File: src/rtl/instr_fetch_unit_if.sv
// Word-wide instruction memory read port between the fetch unit (master) and memory (slave).
`timescale 1ns/1ps
interface instr_fetch_unit_if;
  logic [31:0] mem_addr;
  logic        mem_req;
  logic        mem_ack;
  logic [31:0] mem_rdata;

  modport master (
    output mem_addr,
    output mem_req,
    input  mem_ack,
    input  mem_rdata
  );

  modport slave (
    input  mem_addr,
    input  mem_req,
    output mem_ack,
    output mem_rdata
  );
endinterface

File: src/rtl/instr_fetch_unit.sv
// RV32EC instruction fetch with a one-word line buffer; assembles compressed, aligned and
// word-spanning 32-bit instructions from halfword-aligned PCs.
`timescale 1ns/1ps
module instr_fetch_unit #(
  parameter logic [31:0] RESET_INSTR = 32'h00000013
) (
  input  logic                      clk,
  input  logic                      rst,
  input  logic [31:0]               i_fetch_addr,
  input  logic                      i_fetch_start,
  input  logic                      i_flush_buf,
  instr_fetch_unit_if.master        mem_if,
  output logic [31:0]               o_instr,
  output logic                      o_compressed,
  output logic                      o_instr_valid,
  output logic                      o_fault,
  output logic                      o_fetch_busy
);

  typedef enum logic [1:0] {StIdle, StReqLo, StReqHi, StDone} state_e;

  state_e      r_state;
  logic        r_half_sel;
  logic [29:0] r_mem_word;
  logic        r_mem_req;
  logic [31:0] r_instr;
  logic        r_valid;
  logic        r_fault;
  logic        r_buf_valid;
  logic [29:0] r_buf_tag;
  logic [31:0] r_buf_data;
  logic [15:0] r_lo_half;

  logic        w_hit;
  logic [15:0] w_hit_half;
  logic [15:0] w_mem_half;
  logic        w_ack;

  // A compressed halfword is zero-extended; otherwise the whole (offset-0) word is the instruction.
  function automatic logic [31:0] pick_instr(input logic [15:0] half, input logic [31:0] word);
    return (half[1:0] != 2'b11) ? {16'h0000, half} : word;
  endfunction

  assign w_hit      = r_buf_valid && (i_fetch_addr[31:2] == r_buf_tag);
  assign w_hit_half = i_fetch_addr[1] ? r_buf_data[31:16] : r_buf_data[15:0];
  assign w_mem_half = r_half_sel ? mem_if.mem_rdata[31:16] : mem_if.mem_rdata[15:0];
  assign w_ack      = mem_if.mem_ack && r_mem_req;

  always_ff @(posedge clk or posedge rst) begin
    if (rst) begin
      r_state     <= StIdle;
      r_half_sel  <= 1'b0;
      r_mem_word  <= '0;
      r_mem_req   <= 1'b0;
      r_instr     <= RESET_INSTR;
      r_valid     <= 1'b0;
      r_fault     <= 1'b0;
      r_buf_valid <= 1'b0;
      r_buf_tag   <= '0;
      r_buf_data  <= '0;
      r_lo_half   <= '0;
    end else begin
      r_valid <= 1'b0;
      unique case (r_state)
        StIdle: begin
          if (i_fetch_start) begin
            r_half_sel <= i_fetch_addr[1];
            if (i_fetch_addr[0]) begin
              r_fault <= 1'b1;
              r_valid <= 1'b1;
              r_state <= StDone;
            end else if (w_hit && (!i_fetch_addr[1] || r_buf_data[17:16] != 2'b11)) begin
              r_instr <= pick_instr(w_hit_half, r_buf_data);
              r_fault <= 1'b0;
              r_valid <= 1'b1;
              r_state <= StDone;
            end else if (w_hit) begin
              r_lo_half  <= r_buf_data[31:16];
              r_mem_word <= i_fetch_addr[31:2] + 30'd1;
              r_mem_req  <= 1'b1;
              r_state    <= StReqHi;
            end else begin
              r_mem_word <= i_fetch_addr[31:2];
              r_mem_req  <= 1'b1;
              r_state    <= StReqLo;
            end
          end
        end
        StReqLo: begin
          if (w_ack) begin
            r_buf_valid <= 1'b1;
            r_buf_tag   <= r_mem_word;
            r_buf_data  <= mem_if.mem_rdata;
            if (!r_half_sel || w_mem_half[1:0] != 2'b11) begin
              r_instr   <= pick_instr(w_mem_half, mem_if.mem_rdata);
              r_fault   <= 1'b0;
              r_valid   <= 1'b1;
              r_mem_req <= 1'b0;
              r_state   <= StDone;
            end else begin
              // 32-bit instruction at offset 2: upper half of this word is its low half.
              r_lo_half  <= mem_if.mem_rdata[31:16];
              r_mem_word <= r_mem_word + 30'd1;
              r_state    <= StReqHi;
            end
          end
        end
        StReqHi: begin
          if (w_ack) begin
            r_buf_valid <= 1'b1;
            r_buf_tag   <= r_mem_word;
            r_buf_data  <= mem_if.mem_rdata;
            r_instr     <= {mem_if.mem_rdata[15:0], r_lo_half};
            r_fault     <= 1'b0;
            r_valid     <= 1'b1;
            r_mem_req   <= 1'b0;
            r_state     <= StDone;
          end
        end
        StDone: r_state <= StIdle;
        default: r_state <= StIdle;
      endcase
      // Flush wins over a same-cycle buffer fill.
      if (i_flush_buf) r_buf_valid <= 1'b0;
    end
  end

  assign mem_if.mem_addr = {r_mem_word, 2'b00};
  assign mem_if.mem_req  = r_mem_req;
  assign o_instr         = r_instr;
  assign o_compressed    = (r_instr[1:0] != 2'b11);
  assign o_instr_valid   = r_valid;
  assign o_fault         = r_fault;
  assign o_fetch_busy    = (r_state == StReqLo) || (r_state == StReqHi) ||
                           ((r_state == StIdle) && i_fetch_start);

endmodule

File: src/flat_wrapper.sv
// flat-port wrapper written by rule: the top's interface ports become plain ports
module instr_fetch_unit_flat 
#(
  parameter logic [31:0] RESET_INSTR = 32'h00000013
)
  (clk, rst, i_fetch_addr, i_fetch_start, i_flush_buf, o_instr, o_compressed, o_instr_valid, o_fault, o_fetch_busy, mem_if_mem_addr, mem_if_mem_req, mem_if_mem_ack, mem_if_mem_rdata);
  instr_fetch_unit_if mem_if_i ();
  input  logic clk;
  input  logic rst;
  input  logic [31:0] i_fetch_addr;
  input  logic i_fetch_start;
  input  logic i_flush_buf;
  output logic [31:0] o_instr;
  output logic o_compressed;
  output logic o_instr_valid;
  output logic o_fault;
  output logic o_fetch_busy;
  output wire logic [$bits(mem_if_i.mem_addr)-1:0] mem_if_mem_addr;
  output wire logic [$bits(mem_if_i.mem_req)-1:0] mem_if_mem_req;
  input wire logic [$bits(mem_if_i.mem_ack)-1:0] mem_if_mem_ack;
  input wire logic [$bits(mem_if_i.mem_rdata)-1:0] mem_if_mem_rdata;
  assign mem_if_mem_addr = mem_if_i.mem_addr;
  assign mem_if_mem_req = mem_if_i.mem_req;
  assign mem_if_i.mem_ack = mem_if_mem_ack;
  assign mem_if_i.mem_rdata = mem_if_mem_rdata;
  instr_fetch_unit #(.RESET_INSTR(RESET_INSTR)) u_core (.clk(clk), .rst(rst), .i_fetch_addr(i_fetch_addr), .i_fetch_start(i_fetch_start), .i_flush_buf(i_flush_buf), .mem_if(mem_if_i), .o_instr(o_instr), .o_compressed(o_compressed), .o_instr_valid(o_instr_valid), .o_fault(o_fault), .o_fetch_busy(o_fetch_busy));
endmodule
File: config.mk
export PLATFORM = ihp-sg13g2
export DESIGN_NAME = instr_fetch_unit_flat
export DESIGN_NICKNAME = d
export VERILOG_FILES = /design/src/rtl/instr_fetch_unit_if.sv /design/src/rtl/instr_fetch_unit.sv /design/src/flat_wrapper.sv
export SDC_FILE = /design/constraint.sdc
export NUM_CORES = 1
export LEC_CHECK = 0
export BUFFER_PORTS_ARGS = -buffer_cell sg13g2_buf_2
export CAP_MARGIN = 20
export CORE_ASPECT_RATIO = 0.9
export CORE_UTILIZATION = 50
export DETAILED_ROUTE_END_ITERATION = 8
export GPL_TIMING_DRIVEN = 0
export PLACE_DENSITY = 0.79
export SYNTH_ARGS = -nofsm -noshare
export SYNTH_HDL_FRONTEND = slang
export SYNTH_SLANG_ARGS = --single-unit
File: constraint.sdc
create_clock -name clk -period 4.4 [get_ports clk]
set_clock_uncertainty 0.1 [all_clocks]
set_input_delay 0.66 -clock clk [delete_from_list [all_inputs] [get_ports clk]]
set_output_delay 0.66 -clock clk [all_outputs]
set_load 0.01 [all_outputs]
# Word-level counts from Yosys, hierarchy flattened

Cells that the tools add are included.

Multipliers: 0
Equality and inequality tests: 18
Reductions and logical operators: 25
$add $sub $neg: 2
Bitwise operators: 0
Shift operators: 0
Divide/modulo/power cells: 0
Mux-type cells: 54
Magnitude comparators: 0

Operators with widths:

| kind                                                   | count |
|---|---|
| two-way mux 32 bit                                     | 8 |
| two-way mux 30 bit                                     | 6 |
| two-way mux 16 bit                                     | 8 |
| case mux 32 bit (3 select lines)                       | 1 |
| adder 30 x 1 -> 30 bit (second input constant)         | 2 |
| case mux 30 bit (2 select lines)                       | 1 |
| case mux 16 bit (2 select lines)                       | 1 |
| equality test 30 bit                                   | 1 |
| AND reduction 7 bit                                    | 3 |
| two-way mux 1 bit                                      | 19 |
| inequality test 2 bit (second input constant)          | 8 |
| two-way mux 2 bit                                      | 6 |
| AND reduction 6 bit                                    | 2 |
| inequality test 2 x 1 -> 1 bit (second input constant) | 5 |
| case mux 1 bit (3 select lines)                        | 3 |
| case mux 2 bit (4 select lines)                        | 1 |
| AND reduction 2 bit                                    | 3 |
| nonzero test 2 bit                                     | 3 |
| equality test 2 bit (second input constant)            | 2 |
| logical AND 1 bit                                      | 4 |
| logical OR 1 bit                                       | 4 |
| inequality test 3 x 2 -> 1 bit (second input constant) | 1 |
| AND reduction 3 bit                                    | 1 |
| nonzero test 3 bit                                     | 1 |
| other kinds (4)                                        | 5 |

Bits in read-only memories: 0
Latch bits: 0
Word-level logic and storage cells: 110
Flip-flop bits (word level): 147
Input port bits: 69
Memories: 0
Output and inout bits: 69
Memory bits (writable): 0

# Logic depth before layout (Yosys ltp)

Gate-level depths: netlist of run 1.

Depth after elaboration: 7
Mapped depth: 12
Gate-level depth less buffers: 7

# Worst setup path before layout of run 1

Ideal clock, no wire load.

Path kind: input to register
Start point: input port i_fetch_addr[4]
End point: register u_core.r_mem_word[9]
Setup time: 119 ps
Arrival time: 1939 ps
Buffers on the path: 4
Data required time: 4181 ps
Slack: 2242 ps
Stages: 11
Path through: buf_8 > xor2_1 > nor4_2 > nand4_1 > nor4_2 > buf_8 > a21o_1 > buf_8 > buf_8 > a221oi_1 > a21o_1

Longest elaborated chain between the ends: 7
Elaborated cells on any way between the ends: 11
Classes of those cells: 1 x add/sub; 2 x eq/ne; 5 x mux; 3 x reduce/logical

Ends and longest elaborated chain:

| what                                                                           | RTL line                | RTL |
|---|---|---|
| from (decl)                                                                    | flat_wrapper.sv:10      | `input logic [31:0] i_fetch_addr;` |
| parallel branches: the longest is 7 deep, another holds adder 30 x 1 -> 30 bit | --                      |  |
| to (signal assigned)                                                           | instr_fetch_unit.sv:79  | `r_mem_word <= i_fetch_addr[31:2] + 30'd1;` |
| to (signal assigned)                                                           | instr_fetch_unit.sv:83  | `r_mem_word <= i_fetch_addr[31:2];` |
| to (signal assigned)                                                           | instr_fetch_unit.sv:103 | `r_mem_word <= r_mem_word + 30'd1;` |
| to (decl)                                                                      | instr_fetch_unit.sv:24  | `logic [29:0] r_mem_word;` |

Several ways; the timed one is not identified. The select of a mux whose other input is x is not followed.
A chain may end at the register's enable or synchronous reset.

# Worst setup path in the final report of run 1

Start point: input port i_fetch_addr[3]
End point: register u_core.r_mem_word[7]

Same word-level chain as after synthesis.

==> out/qor.txt, run 1 <==
CTS HTree Levels: 5
Seq. cell area: 7200 µm²
post-route ant nets: 0
Iter 0 DRT Violations: 559
Yosys cell types: 36
R2R depth: 12
CTS Buffer Depth: 3
DPL Wire Length: 33,800 µm
RSZ-0062 raised after global routing: false
Req. time, crit path: 4.51 ns
first-pass GRT wire length: 64,000 µm
die area: 46,800 µm²
fraction of layout cells with a size suffix above 1: 18.5%
final-report setup violation count: 0
fillers: 1,661
Vias/cell: 6.87
DRC: 0
fmax: 333 MHz
drt total wl: 43,300 µm
Tapcells: 0
number of global-route vias before repair: 8,736
Ys Warns: 1
P per Cell Area: 329 nW/µm²
initial antenna violation count: 0
Final Hold Viols: 0
pin count of the biggest net entering global routing: 17
Synth top area share: 43.8%
Worst Hold Class: reg2reg
outcome: complete, but fails checks
synthesized area: 16,400 µm²
CTS sink count: 147
GRT Total Usage: 12.2%
Max Slew Vio Count: 0
CTS tree: built
worst setup margin: 1.39 ns
Seq/Total Area, Yosys: 43.8%
DIE HEIGHT: 207 µm
WHS Path Cells: 2
synth top area cells: dfrbpq_1, mux2_1, o21ai_1
kind of critical path: in2reg
Setup crit start kind: primary input
core area: 32,400 µm²
total setup buffers inserted after CTS: 0
max_cap viols: 0
Remaining Overflow, GRT: 0
pins over their fanout limit: 1
CTS resizes: 0
Max FO, Critical Path: 8
area of the multi-input gates: 7970 µm²
Finished Cell Area: 19,700 µm²
cells after synthesis: 992
hold bufs inserted after CTS: 0
Crit path arrival time: 3.12 ns
VDD IR max: 4.57 mV
Worst-path clk slew: 0.02 ns
WHS: 0.195 ns
synthesized area per cell: 16.6 µm²
Die Wd: 226 µm
nets: 1,315
GP Congestion: 0.517
Slew @ Worst Pin: 0.411 ns
io pins: 138
failing checks: fanout limit
Root Buffer: buf_8
flops & latches, synth: 147
CTS Buf Count: 49
final period utilization: 68.3%
Yosys top cell by area: dfrbpq_1
router iterations before antenna repair: 4
Rows: 45
Initial Util: 50.7%
DR vias: 8,636
worst-skew pair later-pin latency: 0.38 ns
Max-slew headroom: 83.6%
Critical Path End Type: register
Area growth, synth to finish: 19.9%
Final min period: 3.01 ns
Buffers on Ports: 125
Routed WL per cell: 34.4 µm
Area after DPL: 18,100 µm²
Leak Pwr: 0.935 µW
Post-Place Setup Slack: 1.15 ns
total chip power: 6490 µW
ANT cells: 0
## cells in the mapped netlist, drive strengths merged
master and n:
xnor2 11, dfrbpq 147, a22oi 20, nand4 26, nor4 17, o21ai 92, buf 88, or2 7
xor2 27, tielo 1, mux2 123, and4 6, a21o 8, nand2b 18, or4 4, nor2 50
nand3 35, nor3 26, nand3b 5, inv 47, and3 12, a221oi 22, nand2 85, and2 33
nor2b 16, a21oi 60, or3 6
## worst paths after layout
check,start,endpoint,slack [ns]
min in group asynchronous,rst,u_core.r_mem_word[12],0.78
min,u_core.o_instr[1],u_core.o_instr[1],0.20
max in group asynchronous,rst,u_core.r_buf_data[10],2.82
max,i_fetch_addr[3],u_core.r_mem_word[7],1.39
max reg2reg,u_core.r_buf_tag[21],u_core.r_mem_word[7],1.61
min reg2reg,u_core.o_instr[1],u_core.o_instr[1],0.20
## routing by layer
| layer | up-vias | part of all wire, % | routed length, µm | GRT usage, % |
|---|---|---|---|---|
| Metal5 | - | 0.092 | 40 | 0 |
| Metal3 | 413 | 49 | 21400 | 21.4 |
| Metal1 | 4126 | - | - | - |
| Metal4 | 8 | 6.2 | 2700 | 0.762 |
| Metal2 | 4089 | 44 | 19100 | 27.1 |
## power by group
part	switching, µW	internal [µW]
sequential	289	2590
combinational	1100	933
clock	489	1090
## logic make-up (layout without fill, tap and decap cells)
group	count (synthesis)	in the layout	share of synthesized area (%)
buffers and inverters	135	399	7.68
AND/OR/NAND/NOR	346	346	19.3
multiplexers	123	123	13.6
XOR/XNOR	38	38	3.35
flip-flops	147	147	43.8
AO/OA/AOI/OAI	202	202	12.3
other	1	2	0.0441
## state kept, by name (all words and copies together), names as in the netlist
register               cells
u_core.o_instr            32
u_core.r_mem_word         30
u_core.r_buf_data         32
u_core.o_instr_valid       1
u_core.r_lo_half          16
u_core.r_buf_valid         1
u_core.r_half_sel          1
u_core.r_state             2
u_core.mem_if.mem_req      1
u_core.r_buf_tag          30
u_core.o_fault             1
## stage by stage
stage	TNS [ns]	util (%)	std cells
floorplan	0	-	993
global placement	-12.40	54.3	1118
detailed placement	0	56.0	1195
CTS	0	60.8	1257
global route	0	60.8	1257
finish	0	60.8	1257
## critical path, cell delays in order
cell      delay (ns)
buf_8           0.05
buf_1           0.17
xor2_1          0.17
nor3_1          0.13
nand4_1         0.31
nor4_2          0.22
buf_8           0.12
buf_1           0.25
a21oi_1         0.16
buf_8           0.11
buf_1           0.19
buf_4           0.15
buf_1           0.20
a221oi_1        0.21
## placed cells by master, fill, tap and decap left out, drive strengths merged, types with 6 or more instances in the layout
cell type / count
dfrbpq: 147
inv: 60
xor2: 27
nor3: 26
xnor2: 11
nand4: 26
a221oi: 22
nand2: 85
nor2: 50
a21oi: 60
and4: 6
nand2b: 18
a22oi: 20
buf: 339
mux2: 123
nor4: 17
or3: 6
a21o: 8
or2: 7
nor2b: 16
nand3: 35
o21ai: 92
and3: 12
and2: 33
## layout make-up
| cell class | count | area share (%) |
|---|---|---|
| repair buffers | 202 | 8.58 |
| flip-flops and latches | 147 | 36.5 |
| tie cells | 2 | 0.0736 |
| multi-input cells | 709 | 40.4 |
| clock inverters | 13 | 0.359 |
| clock buffers | 49 | 7.63 |
| plain buffers | 88 | 5.11 |
| inverters | 47 | 1.30 |
Note: power is estimated with default switching activity, not from simulation.
==> inputs of run 2 (changes only) <==
ABC_AREA = 1   (was not set)
clock period = 2.95 ns   (was 4.4 ns; I/O delays follow)
==> out/qor.txt, run 2 <==
failing checks: fanout limit (unchanged)
io pins: 138 (unchanged)
Slew @ Worst Pin: 0.318 ns (was 0.411 ns)
synth top area cells: dfrbpq_1, nand2_1, o21ai_1 (was dfrbpq_1, mux2_1, o21ai_1)
flops & latches, synth: 147 (unchanged)
die area: 44,900 µm² (was 46,800 µm²)
Max FO, Critical Path: 7 (was 8)
Seq. cell area: 7200 µm² (unchanged)
DRC: 0 (unchanged)
pins over their fanout limit: 1 (unchanged)
Root Buffer: buf_8 (unchanged)
pin count of the biggest net entering global routing: 17 (unchanged)
CTS Buf Count: 49 (unchanged)
CTS Buffer Depth: 3 (unchanged)
Max-slew headroom: 87.3% (was 83.6%)
first-pass GRT wire length: 63,700 µm (was 64,000 µm)
CTS tree: built (unchanged)
most frequent cells after synthesis: nand2_1, inv_1, dfrbpq_1 (was dfrbpq_1, mux2_1, o21ai_1)
Area after DPL: 17,400 µm² (was 18,100 µm²)
Yosys top cell by area: dfrbpq_1 (unchanged)
Finished Cell Area: 19,100 µm² (was 19,700 µm²)
grt Metal4 use: 0.403% (was 0.762%)
router iterations before antenna repair: 5 (was 4)
ys flop type: dfrbpq_1 (unchanged)
Ys Warns: 1 (unchanged)
max_cap viols: 0 (unchanged)
nets: 1,460 (was 1,315)
Metal2 Use GR: 27.5% (was 27.1%)
Die Wd: 221 µm (was 226 µm)
Worst Hold Class: in2reg (was reg2reg)
Critical Path End Type: register (unchanged)
Seq/Total Area, Yosys: 46.0% (was 43.8%)
ANT cells: 0 (unchanged)
leading cell type in the layout, fill and taps excluded: nand2_1 (was dfrbpq_1)
CTS HTree Levels: 5 (unchanged)
VDD IR max: 11.8 mV (was 4.57 mV)
Metal3 usage: 22.1% (was 21.4%)
Worst-path clk slew: 0.03 ns (was 0.02 ns)
Crit path arrival time: 2.92 ns (was 3.12 ns)
cells after synthesis: 1,124 (was 992)
Synth top area share: 46.0% (was 43.8%)
most frequent cells in the layout: nand2_1, inv_1, dfrbpq_1 (was dfrbpq_1, buf_2, mux2_1)
core area: 30,900 µm² (was 32,400 µm²)
synthesized area: 15,600 µm² (was 16,400 µm²)
Iter 0 DRT Violations: 734 (was 559)
DR vias: 9,168 (was 8,636)
Vias/cell: 6.54 (was 6.87)
Final Hold Viols: 0 (unchanged)
DPL Wire Length: 33,900 µm (was 33,800 µm)
Buffers on Ports: 131 (was 125)
Yosys cell types: 27 (was 36)
Tapcells: 0 (unchanged)
synthesized area per cell: 13.9 µm² (was 16.6 µm²)
Rows: 44 (was 45)
initial antenna violation count: 0 (unchanged)
outcome: complete, but fails checks (unchanged)
fraction of layout cells with a size suffix above 1: 13.7% (was 18.5%)
Fin Setup TNS: 0 ns (unchanged)
Area growth, synth to finish: 21.8% (was 19.9%)
final period utilization: 94.5%
area of the multi-input gates: 7190 µm² (was 7970 µm²)
Setup crit start kind: register (was primary input)
fmax: 359 MHz
count leader, synth: nand2_1 (was dfrbpq_1)
worst-skew pair later-pin latency: 0.38 ns (about the same)
fillers: 1,661 (unchanged)
Initial Util: 50.7% (about the same)
Leak Pwr: 0.850 µW (was 0.935 µW)
post-route ant nets: 0 (unchanged)
DIE HEIGHT: 203 µm (was 207 µm)
P per Cell Area: 524 nW/µm² (was 329 nW/µm²)
total chip power: 9980 µW (was 6490 µW)
GP Congestion: 0.542 (was 0.517)
kind of critical path: reg2reg (was in2reg)
Max Slew Vio Count: 0 (unchanged)
gr busiest metal: Metal2 (unchanged)
Req. time, crit path: 3.09 ns (was 4.51 ns)
Final min period: 2.79 ns
GRT Total Usage: 12.4% (was 12.2%)
final-report setup violation count: 0 (unchanged)
CTS sink count: 147 (unchanged)
number of global-route vias before repair: 9,060 (was 8,736)
Remaining Overflow, GRT: 0 (unchanged)
drt total wl: 42,400 µm (was 43,300 µm)
Routed WL per cell: 30.3 µm (was 34.4 µm)
-- run 2: cell count changes after synthesis, sizes merged, moves of 40 or more --
cell / delta
nand2: +95
a21oi: +40
mux2: -82
inv: +103
o21ai: +49
nor2: +49
-- run 2: area by class of cell --
class / count / area share (%)
multi-input cells: 766 / 37.7
clock inverters: 13 / 0.371
clock buffers: 49 / 7.89
plain buffers: 60 / 2.29
flip-flops and latches: 147 / 37.8
repair buffers: 215 / 9.54
inverters: 150 / 4.29
tie cells: 2 / 0.0762
-- run 2: critical path, cell delays in order, from the launching register on --
cell and delay [ns]:
dfrbpq_1 0.24, nand3_1 0.18, nor3_2 0.15, nand4_1 0.24, nor3_2 0.16, nand4_1 0.13, buf_2 0.11, nor3_2 0.15
nand4_1 0.15, buf_2 0.11, nor3_2 0.13, nand4_1 0.21, nor3_2 0.15, buf_8 0.11, inv_1 0.04, o21ai_1 0.10
nand3_1 0.09, a21oi_1 0.09
-- run 2: through the flow --
| step | util [%] | setup slack [ns] | cells | hold WS, ns |
|---|---|---|---|---|
| floorplan | - | 0.482 | 1125 | 0.163 |
| detailed placement | 56.3 | -0.172 | 1332 | 0.177 |
| finish | 61.7 | 0.164 | 1402 | 0.114 |
| global placement | 54.5 | -0.0634 | 1256 | 0.178 |
| global route | 61.7 | -0.0324 | 1402 | 0.104 |
| CTS | 61.6 | 0.0493 | 1398 | 0.103 |
-- run 2: final timing paths --
path / depth (start not counted) / startpoint / endpoint / slack (ns)
worst max-delay path: 17 / u_core.r_mem_word[0] / u_core.r_mem_word[27] / 0.16
worst min-delay path: 2 / i_flush_buf / u_core.r_buf_valid / 0.11
worst max register to register: 17 / u_core.r_mem_word[0] / u_core.r_mem_word[27] / 0.16
worst min register to register: 2 / u_core.r_lo_half[11] / u_core.r_lo_half[11] / 0.19
min in group asynchronous: 3 / rst / u_core.r_buf_tag[9] / 0.41
max in group asynchronous: 6 / rst / u_core.r_buf_tag[18] / 1.54
-- run 2: kinds of logic (layout without fill, tap and decap cells) --
group	after synthesis	after routing	share of synthesized area (%)
AOI/OAI and AO/OA	273	273	16.2
xor gates and xnor gates	23	23	2.13
buffers and inverters	210	487	8.01
DFF	147	147	46.0
muxes	41	41	4.75
other	1	2	0.0464
and+or+nand+nor	429	429	22.8
-- run 2: repair_timing --
action	in CTS	in global routing
setup buffers	4	4
hold buffers	0	0
resized for setup	0	1
setup endpoints to repair	6	7
pin swaps	4	4
-- run 2: power breakdown --
| group | switching [µW] | internal (µW) |
|---|---|---|
| clock network | 725 | 1620 |
| logic | 2070 | 1250 |
| registers | 387 | 3930 |
-- run 2: routing by layer --
metal / routed length [µm] / part of all wire [%]
Metal4: 3130 / 7.4
Metal3: 20600 / 49
Metal2: 18500 / 44
Metal5: 168 / 0.40
